===== src/rtl/shift_pkg.sv =====
// Shared types for the PISO serializer: shift direction and controller state.
package shift_pkg;

  typedef enum logic {
    SHIFT_LEFT  = 1'b0,
    SHIFT_RIGHT = 1'b1
  } shift_dir_t;

  typedef enum logic {
    ST_IDLE  = 1'b0,
    ST_SHIFT = 1'b1
  } shift_state_t;

endpackage


===== src/rtl/shift_bit_counter.sv =====
// Loadable down-counter with zero flag; holds at zero instead of wrapping.
module shift_bit_counter #(
  parameter int unsigned WIDTH = 5
) (
  input  logic             clk,
  input  logic             rst,
  input  logic             load,
  input  logic [WIDTH-1:0] load_val,
  input  logic             dec,
  output logic             zero
);

  logic [WIDTH-1:0] count;

  always_ff @(posedge clk) begin
    if (rst) begin
      count <= '0;
    end else if (load) begin
      count <= load_val;
    end else if (dec && (count != '0)) begin
      count <= count - 1'b1;
    end
  end

  assign zero = (count == '0);

endmodule


===== src/rtl/shift_register_piso.sv =====
// Parallel-in/serial-out shift register: loads a word, then streams it one bit
// per clock, MSB-first (left) or LSB-first (right), with o_valid per bit.
module shift_register_piso
  import shift_pkg::*;
#(
  parameter int unsigned BUS_WIDTH = 32
) (
  input  logic                 clk,
  input  logic                 rst,
  input  logic                 i_ld_data,
  input  logic                 i_sht_lr,
  input  logic [BUS_WIDTH-1:0] i_reg_data,
  output logic                 o_busy,
  output logic                 o_shift,
  output logic                 o_valid
);

  localparam int unsigned CW = $clog2(BUS_WIDTH);
  localparam logic [CW-1:0] LAST_IDX = CW'(BUS_WIDTH - 1);

  shift_state_t         state;
  shift_dir_t           dir;
  logic [BUS_WIDTH-1:0] data_q;
  logic                 cnt_load;
  logic                 cnt_dec;
  logic                 cnt_zero;

  assign cnt_load = (state == ST_IDLE) && i_ld_data;
  assign cnt_dec  = (state == ST_SHIFT);

  shift_bit_counter #(
    .WIDTH (CW)
  ) u_cnt (
    .clk      (clk),
    .rst      (rst),
    .load     (cnt_load),
    .load_val (LAST_IDX),
    .dec      (cnt_dec),
    .zero     (cnt_zero)
  );

  // data_q keeps the presented bit at its edge; the next bit sits one position inward.
  always_ff @(posedge clk) begin
    if (rst) begin
      state   <= ST_IDLE;
      dir     <= SHIFT_LEFT;
      data_q  <= '0;
      o_busy  <= 1'b0;
      o_valid <= 1'b0;
      o_shift <= 1'b0;
    end else if (state == ST_IDLE) begin
      if (i_ld_data) begin
        state   <= ST_SHIFT;
        dir     <= shift_dir_t'(i_sht_lr);
        data_q  <= i_reg_data;
        o_busy  <= 1'b1;
        o_valid <= 1'b1;
        o_shift <= i_sht_lr ? i_reg_data[0] : i_reg_data[BUS_WIDTH-1];
      end
    end else begin
      if (cnt_zero) begin
        state   <= ST_IDLE;
        data_q  <= '0;
        o_busy  <= 1'b0;
        o_valid <= 1'b0;
        o_shift <= 1'b0;
      end else if (dir == SHIFT_LEFT) begin
        o_shift <= data_q[BUS_WIDTH-2];
        data_q  <= {data_q[BUS_WIDTH-2:0], 1'b0};
      end else begin
        o_shift <= data_q[1];
        data_q  <= {1'b0, data_q[BUS_WIDTH-1:1]};
      end
    end
  end

endmodule


===== config.mk =====
export PLATFORM = asap7
export DESIGN_NAME = shift_register_piso
export DESIGN_NICKNAME = d
export VERILOG_FILES = /design/src/rtl/shift_pkg.sv /design/src/rtl/shift_bit_counter.sv /design/src/rtl/shift_register_piso.sv
export SDC_FILE = /design/constraint.sdc
export NUM_CORES = 1
export LEC_CHECK = 0
export BUFFER_PORTS_ARGS = -buffer_cell BUFx2_ASAP7_75t_R
export CORE_AREA = 1 1 9.1 9.3
export CORNER = TC
export CTS_BUF_LIST = BUFx2_ASAP7_75t_R BUFx4_ASAP7_75t_R BUFx8_ASAP7_75t_R
export DETAILED_ROUTE_END_ITERATION = 16
export DIE_AREA = 0 0 10.1 10.3
export PLACE_DENSITY = 0.78
export SETUP_SLACK_MARGIN = 20.0
export SLEW_MARGIN = 20
export SYNTH_ARGS = -nofsm -noshare
export SYNTH_HDL_FRONTEND = slang
export SYNTH_SLANG_ARGS = --single-unit
export TNS_END_PERCENT = 20

===== constraint.sdc =====
# times in ps, capacitances in fF
create_clock -name clk -period 300 [get_ports clk]
set_clock_uncertainty 5 [all_clocks]
set_input_delay 15 -clock clk [delete_from_list [all_inputs] [get_ports clk]]
set_output_delay 15 -clock clk [all_outputs]
set_load 10 [all_outputs]

# Word-level counts from Yosys, hierarchy flattened
# Index checks and enable logic that the tools add are counted.
dict set report classes {
  n_mux 17
  addsub 1
  bitwise_logic 1
  n_reduce_logical 8
  eq_ne 1
}
# cell n
set op_table {}
lappend op_table {{$mux 32} 4}
lappend op_table {{$mux 1} 11}
lappend op_table {{$mux 5} 2}
lappend op_table {{$logic_not 5->1} 1}
lappend op_table {{$reduce_bool 5->1} 1}
lappend op_table {{$sub 5x1->5 const B} 1}
lappend op_table {{$reduce_and 2->1} 2}
lappend op_table {{$reduce_bool 2->1} 2}
lappend op_table {{$logic_and 1x1->1} 2}
lappend op_table {{$ne 2x1->1 const B} 1}
lappend op_table {{$not 1->1} 1}
dict set report totals {
  input_bits 36
  ff_bits 41
}

# Logic depth before layout (Yosys ltp)
# Gate-level depths: netlist of run 1.
dict set report logic_depth {
  word_depth 4
  depth_mapped 6
}

# By module
# Synthesis of run 1 repeated with hierarchy kept, for this count alone.
dict set report unflattened {
  hier_cells 291
  area_unflattened_um2 36.581
}
# module n_inst area_per_inst_um2 cells_each
set modules_own_cells {}
lappend modules_own_cells {shift_register_piso 1 32.470 258}
lappend modules_own_cells {shift_bit_counter 1 4.112 33}

# Least setup slack after synthesis of run 1
# OpenSTA, ideal clock, no wires.
dict set report synth_path {
  path_type {register to register}
  from {register u_cnt.count[0]}
  to {register data_q[1]}
  t_required_ps 288.2
  arrival_ps 231.0
  setup_slack_ps 57.2
  stages_incl_launch_ff 6
  path_cell_list {DFFHQNx1 AND4x2 AOI21x1 BUFx6f OA211x2 OA211x2}
}
dict set report synth_via {
  elab_chain_cells 3
}
# item line_no
set synth_lines {}
lappend synth_lines {{start: declaration} shift_bit_counter.sv:13} ;# logic [WIDTH-1:0] count;
lappend synth_lines {{start signal: assignment} shift_bit_counter.sv:19} ;# count <= load_val;
lappend synth_lines {{start signal: assignment} shift_bit_counter.sv:21} ;# count <= count - 1'b1;
lappend synth_lines {{$logic_not 5->1} shift_bit_counter.sv:25} ;# assign zero = (count == '0);
lappend synth_lines {{$mux 32} shift_register_piso.sv:61} ;# if (cnt_zero) begin
lappend synth_lines {{$mux 32} shift_register_piso.sv:51} ;# end else if (state == ST_IDLE) begin
lappend synth_lines {{end signal: assignment} shift_register_piso.sv:55} ;# data_q <= i_reg_data;
lappend synth_lines {{end signal: assignment} shift_register_piso.sv:69} ;# data_q <= {data_q[BUS_WIDTH-2:0], 1'b0};
lappend synth_lines {{end signal: assignment} shift_register_piso.sv:72} ;# data_q <= {1'b0, data_q[BUS_WIDTH-1:1]};
lappend synth_lines {{end: declaration} shift_register_piso.sv:23} ;# logic [BUS_WIDTH-1:0] data_q;
# No other way between the ends.
# A chain may end at the register's enable or synchronous reset.

# Worst setup path after layout of run 1
dict set report layout_path {
  from {register u_cnt.count[1]}
  to {register data_q[18]}
}
# The elaborated chain is that of the path after synthesis.

==> metrics.log, run 1 <==
INFO  metric ys.warnings.count = 1
INFO  metric synthXorXnorAreaFrac = 0%
INFO  metric route.m3.wl = about 330 um
INFO  metric critical_path.n_buffers_inverters = 1
INFO  metric worst_setup_path_end_kind = flip-flop
INFO  metric worst_setup_hold_path_clk_slew = 37 ps
INFO  metric maxCapViolCount = 0
INFO  metric ir_worst_vdd = between 2 and 3 mV
INFO  metric timing.critical_path.slowest_stage_cell = DFFHQNx1_ASAP7_75t_R
INFO  metric cts_max_path_buffers = 2
INFO  metric synth.cell_area = ~36 um2
INFO  metric htreeDepth = 2
INFO  metric detailroute.wirelength.m4 = about 64 um
INFO  metric rows = 30
INFO  metric count_of_unique_library_cells_instantiated_by_yosys = 18
INFO  metric floorplan.io_pins = 39
INFO  metric layout-drive-gt1-share = around 50%
INFO  metric synthToLayoutAreaGrowth = 13.4%
INFO  metric final_common_cell = OA211x2_ASAP7_75t_R
INFO  metric die_x = roughly 10 um
INFO  metric timing.critical_path.cells = AND4x2 -> AOI21x1 -> BUFx3 -> OA211x2 -> OA211x2
INFO  metric clock.fmax = around 3600 MHz
INFO  metric number_of_buffers_added_by_the_clock_tree_synthesis_step = 5
INFO  metric grt_setup_unrepaired = no
INFO  metric grt_max_degree = 36
INFO  metric drv_slew = 0
INFO  metric most-common-layout-cells = OA211x2_ASAP7_75t_R, BUFx2_ASAP7_75t_R, DFFHQNx1_ASAP7_75t_R, INVx1_ASAP7_75t_R, NAND2x1_ASAP7_75t_R
INFO  metric place.detailed.hpwl = ~440 um
INFO  metric postRouteAntennaNets = 0
INFO  metric drt-m2-wl = ~250 um
INFO  metric initial_cell_density_of_the_core = a little over half
INFO  metric clock_tree.root_cell = BUFx2_ASAP7_75t_R
INFO  metric path_common_cell = OA211x2_ASAP7_75t_R
INFO  metric crit_arrival = approximately 320 ps
INFO  metric layout.cells.non_filler = about 400
INFO  metric drt_wl_total = between 600 and 700 um
INFO  metric portBuffers = 38
INFO  metric crit_path_start_kind = flip-flop
INFO  metric die-area = 104 um2
INFO  metric globalRouteTotalUtil = between 8 and 9%
INFO  metric route.vias.total = roughly 2800
INFO  metric gp_congestion = 0.511
INFO  metric gr-total-overflow = 0
INFO  metric sequential_area_share_after_synthesis = approximately 34%
INFO  metric maximum_fanout_count_along_the_critical_path = 34
INFO  metric largest_family_of_logic_cells_by_synthesized_area = compound AO/OA/AOI/OAI gates
INFO  metric firstDrtPassIters = 4
INFO  metric cpPeakStageDelay = approximately 74 ps
INFO  metric worstHoldPathType = in -> reg
INFO  metric drc_errors = 0
INFO  metric yosys.area_share.adder = 0%
INFO  metric max_slew.worst_pin.slew = 111 ps
INFO  metric design.core.area = between 60 and 70 um2
INFO  metric route.detailed.wl_per_inst = about 1.7 um
INFO  metric simple_gate_share_of_the_synthesized_area = between 20% and 30%
INFO  metric grt_first_pass_wirelength = 1130 um
INFO  metric worstPathRequired = 345 ps
INFO  metric syn_nets = roughly 340
INFO  metric timing.setup.critical_path_class = reg -> reg
INFO  metric tritoncts_num_sinks = just over 40
INFO  metric final_worst_path_period_need = 275 ps
INFO  metric multi_input_comb_area = 19.5 um2
INFO  metric cellLeakagePower = roughly 0.033 uW
INFO  metric synth_compound_area_share = approximately a third
INFO  metric syn_area_per_cell = about 0.12 um2
INFO  metric cts_tree = built
INFO  metric timing.critical_path.max_delay_family = compound AO/OA/AOI/OAI gates
INFO  metric fill_cells = roughly 360
INFO  metric timing.setup.tns = 0 ps
INFO  metric cts.repair.resized = 0
INFO  metric route.detailed.vias_per_inst = approximately 7
INFO  metric place_inst = around 380
INFO  metric antenna-diode-count = 0
INFO  metric area.sequential = around 12 um2
INFO  metric final_net_count = ~380
INFO  metric run_status = finished clean
INFO  metric drt_first_iter_violations = 103
INFO  metric final.period_utilization = 91.6%
INFO  metric fin_worst_hold_slack = ~4.6 ps
INFO  metric finalSetupViolations = 0
INFO  metric power_density = ~10000 nW/um2
INFO  metric floorplan.die.height = between 10 and 15 um
INFO  metric first_global_vias = 2744
INFO  metric ys_seq_elements = between 40 and 50
INFO  metric synthesis.instances = slightly above 300
INFO  metric timing.max_slew.rel_slack = between 60 and 70%
INFO  metric clk-insertion-delay-late = ~54 ps
INFO  metric timing.final.hold_violations = 0
## area by class of cell
| type | instances | area share (%) |
|---|---|---|
| timing repair buffer | 61 | 11.6 |
| sequential | 41 | 29.7 |
| tap | 60 | 4.34 |
| inverter | 40 | 4.38 |
| clock buffer | 7 | 1.52 |
| multi-input combinational | 193 | 48.5 |
## sequential cells by signal, summed over array words and instances (netlist names)
name	count
data_q	32
u_cnt.count	5
cnt_dec	1
dir	1
o_shift	1
o_valid	1
## worst min-delay path, delay by kind of cell
family          cells  cell delay (ps)
compound gates      2               51
buf+inv             1               15
## layer usage
layer  global-route usage [%]  share of wire [%]
M7                          0                  0
M6                          0                  0
M5                       2.58                3.7
M4                       2.79                9.5
M3                       16.4                 49
M2                       17.7                 37
## per-stage QoR
| stage | utilization (%) | cell area, um2 | setup WS (ps) | total power [uW] |
|---|---|---|---|---|
| floorplan | - | 35.5 | 57.3 | 320 |
| global placement | 59.5 | 38.8 | 42.3 | 335 |
| detailed placement | 59.5 | 38.8 | 40.6 | 335 |
| CTS | 61.1 | 39.8 | 32.8 | 414 |
| global route | 61.8 | 40.3 | 24.2 | 427 |
| finish | 61.8 | 40.3 | 25.1 | 414 |
## logic make-up after synthesis
group,count (synthesis)
DFF,41
buffers and inverters,68
AOI/OAI and AO/OA,106
and+or+nand+nor,87
## final timing paths
check,from,end,slack (ps),depth (start not counted)
setup / recovery,u_cnt.count[1],data_q[18],25,5
hold / removal,i_reg_data[12],data_q[12],5,3
hold reg to reg,o_valid,o_valid,64,2
setup reg to reg,u_cnt.count[1],data_q[18],25,5
## where the power goes
group          switching, uW  total (uW)  internal [uW]
Clock                   50.2        81.6           31.5
Combinational           63.1         135           72.1
Sequential              13.6         197            183
## synthesized netlist by cell type
library cell / n / area (um2)
AO221x2_ASAP7_75t_R: 3 / 0.481
OR4x1_ASAP7_75t_R: 1 / 0.102
BUFx6f_ASAP7_75t_R: 3 / 0.437
AO32x1_ASAP7_75t_R: 2 / 0.233
AND4x2_ASAP7_75t_R: 2 / 0.233
OA21x2_ASAP7_75t_R: 32 / 3.27
AOI21x1_ASAP7_75t_R: 1 / 0.117
BUFx3_ASAP7_75t_R: 2 / 0.175
OA211x2_ASAP7_75t_R: 62 / 7.23
NOR2x1_ASAP7_75t_R: 6 / 0.525
AND2x2_ASAP7_75t_R: 3 / 0.262
NAND2x1_ASAP7_75t_R: 37 / 3.24
BUFx2_ASAP7_75t_R: 23 / 1.68
INVx1_ASAP7_75t_R: 40 / 1.75
DFFHQNx1_ASAP7_75t_R: 41 / 12.0
AO21x1_ASAP7_75t_R: 6 / 0.525
OR3x1_ASAP7_75t_R: 32 / 2.80
AND3x1_ASAP7_75t_R: 6 / 0.525
## repair_timing
item / in CTS / in global routing
hold endpoints to repair: 9 / 6
hold buffers: 6 / 6
setup buffers: 0 / 0
Note: power is estimated with default switching activity, not from simulation.
==> run 2, diff against run 1 <==
CORE_AREA = 1 1 10.6 10.8   (was 1 1 9.1 9.3)
DIE_AREA = 0 0 11.6 11.8   (was 0 0 10.1 10.3)
PLACE_DENSITY = unset   (was 0.78)
==> metrics.log, run 2 (synthesized netlist as in run 1, its figures left out) <==
INFO  metric run_status = finished clean
INFO  metric worstHoldPathType = in -> reg
INFO  metric layout.cells.non_filler = 428 (+6.5%)
INFO  metric firstDrtPassIters = 4 (unchanged)
INFO  metric number_of_buffers_added_by_the_clock_tree_synthesis_step = 5 (unchanged)
INFO  metric final_worst_setup_slack = 29.3 ps (+4.25 ps)
INFO  metric cts_max_path_buffers = 2 (unchanged)
INFO  metric gp_congestion = 0.503 (-1.5%)
INFO  metric die-area = 137 um2 (+32%)
INFO  metric finalSetupViolations = 0 (unchanged)
INFO  metric cts_tree = built
INFO  metric cpPeakStageDelay = 74 ps (about the same)
INFO  metric fill_cells = 500 (+37%)
INFO  metric antenna-diode-count = 0 (unchanged)
INFO  metric final_worst_path_period_need = 271 ps (-4.25 ps)
INFO  metric drc_errors = 0 (unchanged)
INFO  metric grt_first_pass_wirelength = 1170 um (+3.3%)
INFO  metric gr-total-overflow = 0 (unchanged)
INFO  metric drt_first_iter_violations = 132 (+28%)
INFO  metric ctsHoldBuffers = 7 (+1)
INFO  metric timing.setup.critical_path_class = reg -> reg
INFO  metric timing.final.hold_violations = 0 (unchanged)
INFO  metric largest-register = data_q
INFO  metric clock.fmax = 3690 MHz (+1.6%)
INFO  metric initial_cell_density_of_the_core = 38.2% (-16 points)
INFO  metric largest_register_ff_count = 32 (unchanged)
INFO  metric timing.max_slew.rel_slack = 66.1% (+0.76 points)
INFO  metric max_slew.worst_pin.slew = 109 ps (-2.44 ps)
INFO  metric maximum_fanout_count_along_the_critical_path = 34 (unchanged)
INFO  metric drv_slew = 0 (unchanged)
INFO  metric globalRouteTotalUtil = 6.44% (-1.7 points)
INFO  metric place_worst_setup_slack = 36.8 ps (-3.76 ps)
INFO  metric clock_tree.root_cell = BUFx2_ASAP7_75t_R
INFO  metric path_common_cell = OA211x2_ASAP7_75t_R
INFO  metric maxCapViolCount = 0 (unchanged)
INFO  metric cts.repair.resized = 0 (unchanged)
INFO  metric power_density = 10100 nW/um2 (-1.7%)
INFO  metric crit_path_start_kind = flip-flop
INFO  metric worst_setup_hold_path_clk_slew = 39 ps (+2 ps)
INFO  metric grt_max_degree = 35 (-2.8%)
INFO  metric htreeDepth = 2 (unchanged)
INFO  metric postRouteAntennaNets = 0 (unchanged)
INFO  metric ir_worst_vdd = 3.02 mV (+12%)
INFO  metric layout-drive-gt1-share = 52.0% (+2.0 points)
INFO  metric final.period_utilization = 90.2% (-1.4 points)
INFO  metric die_x = 11.6 um (+15%)
INFO  metric crit_arrival = 318 ps (-2 ps)
INFO  metric cellLeakagePower = 0.0344 uW (+3.2%)
INFO  metric timing.setup.tns = 0 ps (unchanged)
INFO  metric timing.critical_path.cells = AND4x2 -> AOI21x1 -> BUFx3 -> OA211x2 -> OA211x2
INFO  metric finish.instance_area = 41.7 um2 (+3.5%)
INFO  metric most-common-layout-cells = BUFx2_ASAP7_75t_R, OA211x2_ASAP7_75t_R, DFFHQNx1_ASAP7_75t_R, INVx1_ASAP7_75t_R, NAND2x1_ASAP7_75t_R
INFO  metric first_global_vias = 2688 (-2.0%)
INFO  metric place_inst = 395 (+3.1%)
INFO  metric synthToLayoutAreaGrowth = 17.4%
INFO  metric tritoncts_num_sinks = 41 (unchanged)
INFO  metric design.core.area = 92.9 um2 (+43%)
INFO  metric route.detailed.vias_per_inst = 6.66 (-5.7%)
INFO  metric largest_registers = data_q: 32 flops, u_cnt.count: 5 flops
INFO  metric route.vias.total = 2851 (+0.39%)
INFO  metric final_common_cell = BUFx2_ASAP7_75t_R
INFO  metric place.detailed.hpwl = 478 um (+9.6%)
INFO  metric final_net_count = 391 (+3.4%)
INFO  metric post-cts-setup-buffers = 0 (unchanged)
INFO  metric portBuffers = 38 (unchanged)
INFO  metric drt_wl_total = 714 um (+6.3%)
INFO  metric floorplan.die.height = 11.8 um (+15%)
INFO  metric fin_total_pwr = 421 uW (+1.8%)
INFO  metric route.detailed.wl_per_inst = 1.67 um (-0.20%)
INFO  metric grt_setup_unrepaired = no
INFO  metric worstPathRequired = 348 ps (+2 ps)
INFO  metric floorplan.io_pins = 39 (unchanged)
INFO  metric timing.critical_path.slowest_stage_cell = DFFHQNx1_ASAP7_75t_R
INFO  metric clk-insertion-delay-late = 55 ps (about the same)
INFO  metric placement.cell_area = 39.2 um2 (+1.1%)
INFO  metric worst_setup_path_end_kind = flip-flop
INFO  metric rows = 36 (+20%)
## run 2: worst max-delay path: cells and delay by family (launching register included)
family,cells,cell delay [ps]
AOI/OAI and AO/OA,3,94
DFF,1,74
and+or+nand+nor,1,50
buffers and inverters,1,40
## run 2: layer usage
metal  up-vias  track usage, %  wire, um
M7           -               0         0
M6           0               0         0
M5           0            1.78        25
M4          33            2.12        55
M3         159            12.7       329
M2        1494            14.8       303
M1        1165               -         -
## run 2: layout make-up
class                           instances  area [um2]  share of cell area [%]
Inverter                               40        1.76                    4.23
Timing Repair Buffer                   74        5.67                    13.6
Tap cell                               72        2.10                    5.03
Multi-Input combinational cell        193        19.5                    46.8
Clock buffer                            7       0.612                    1.47
Sequential cell                        41        12.0                    28.7
Clock inverter                          1      0.0729                   0.175
## run 2: path summary, 6_finish.rpt
path                       start          to  slack [ps]  depth (start not counted)
setup / recovery  u_cnt.count[1]  data_q[20]          29                          5
hold / removal     i_reg_data[3]   data_q[3]           4                          3
setup reg to reg  u_cnt.count[1]  data_q[20]          29                          5
hold reg to reg          o_valid     o_valid          63                          2
## run 2: metrics by stage
stage                     utilization [%]  hold WS (ps)
after floorplan                         -          29.4
after global placement               42.2          39.0
after detailed placement             42.2          38.7
after CTS                            43.5         0.343
after global routing                 44.9         0.470
final                                44.9          3.61
## run 2: where the power goes
| group | switching (uW) | leakage (uW) | internal [uW] | total [uW] |
|---|---|---|---|---|
| Clock | 53.1 | 0.000725 | 32.8 | 85.9 |
| Combinational | 64.1 | 0.0244 | 74.4 | 139 |
| Sequential | 13.5 | 0.00930 | 183 | 197 |
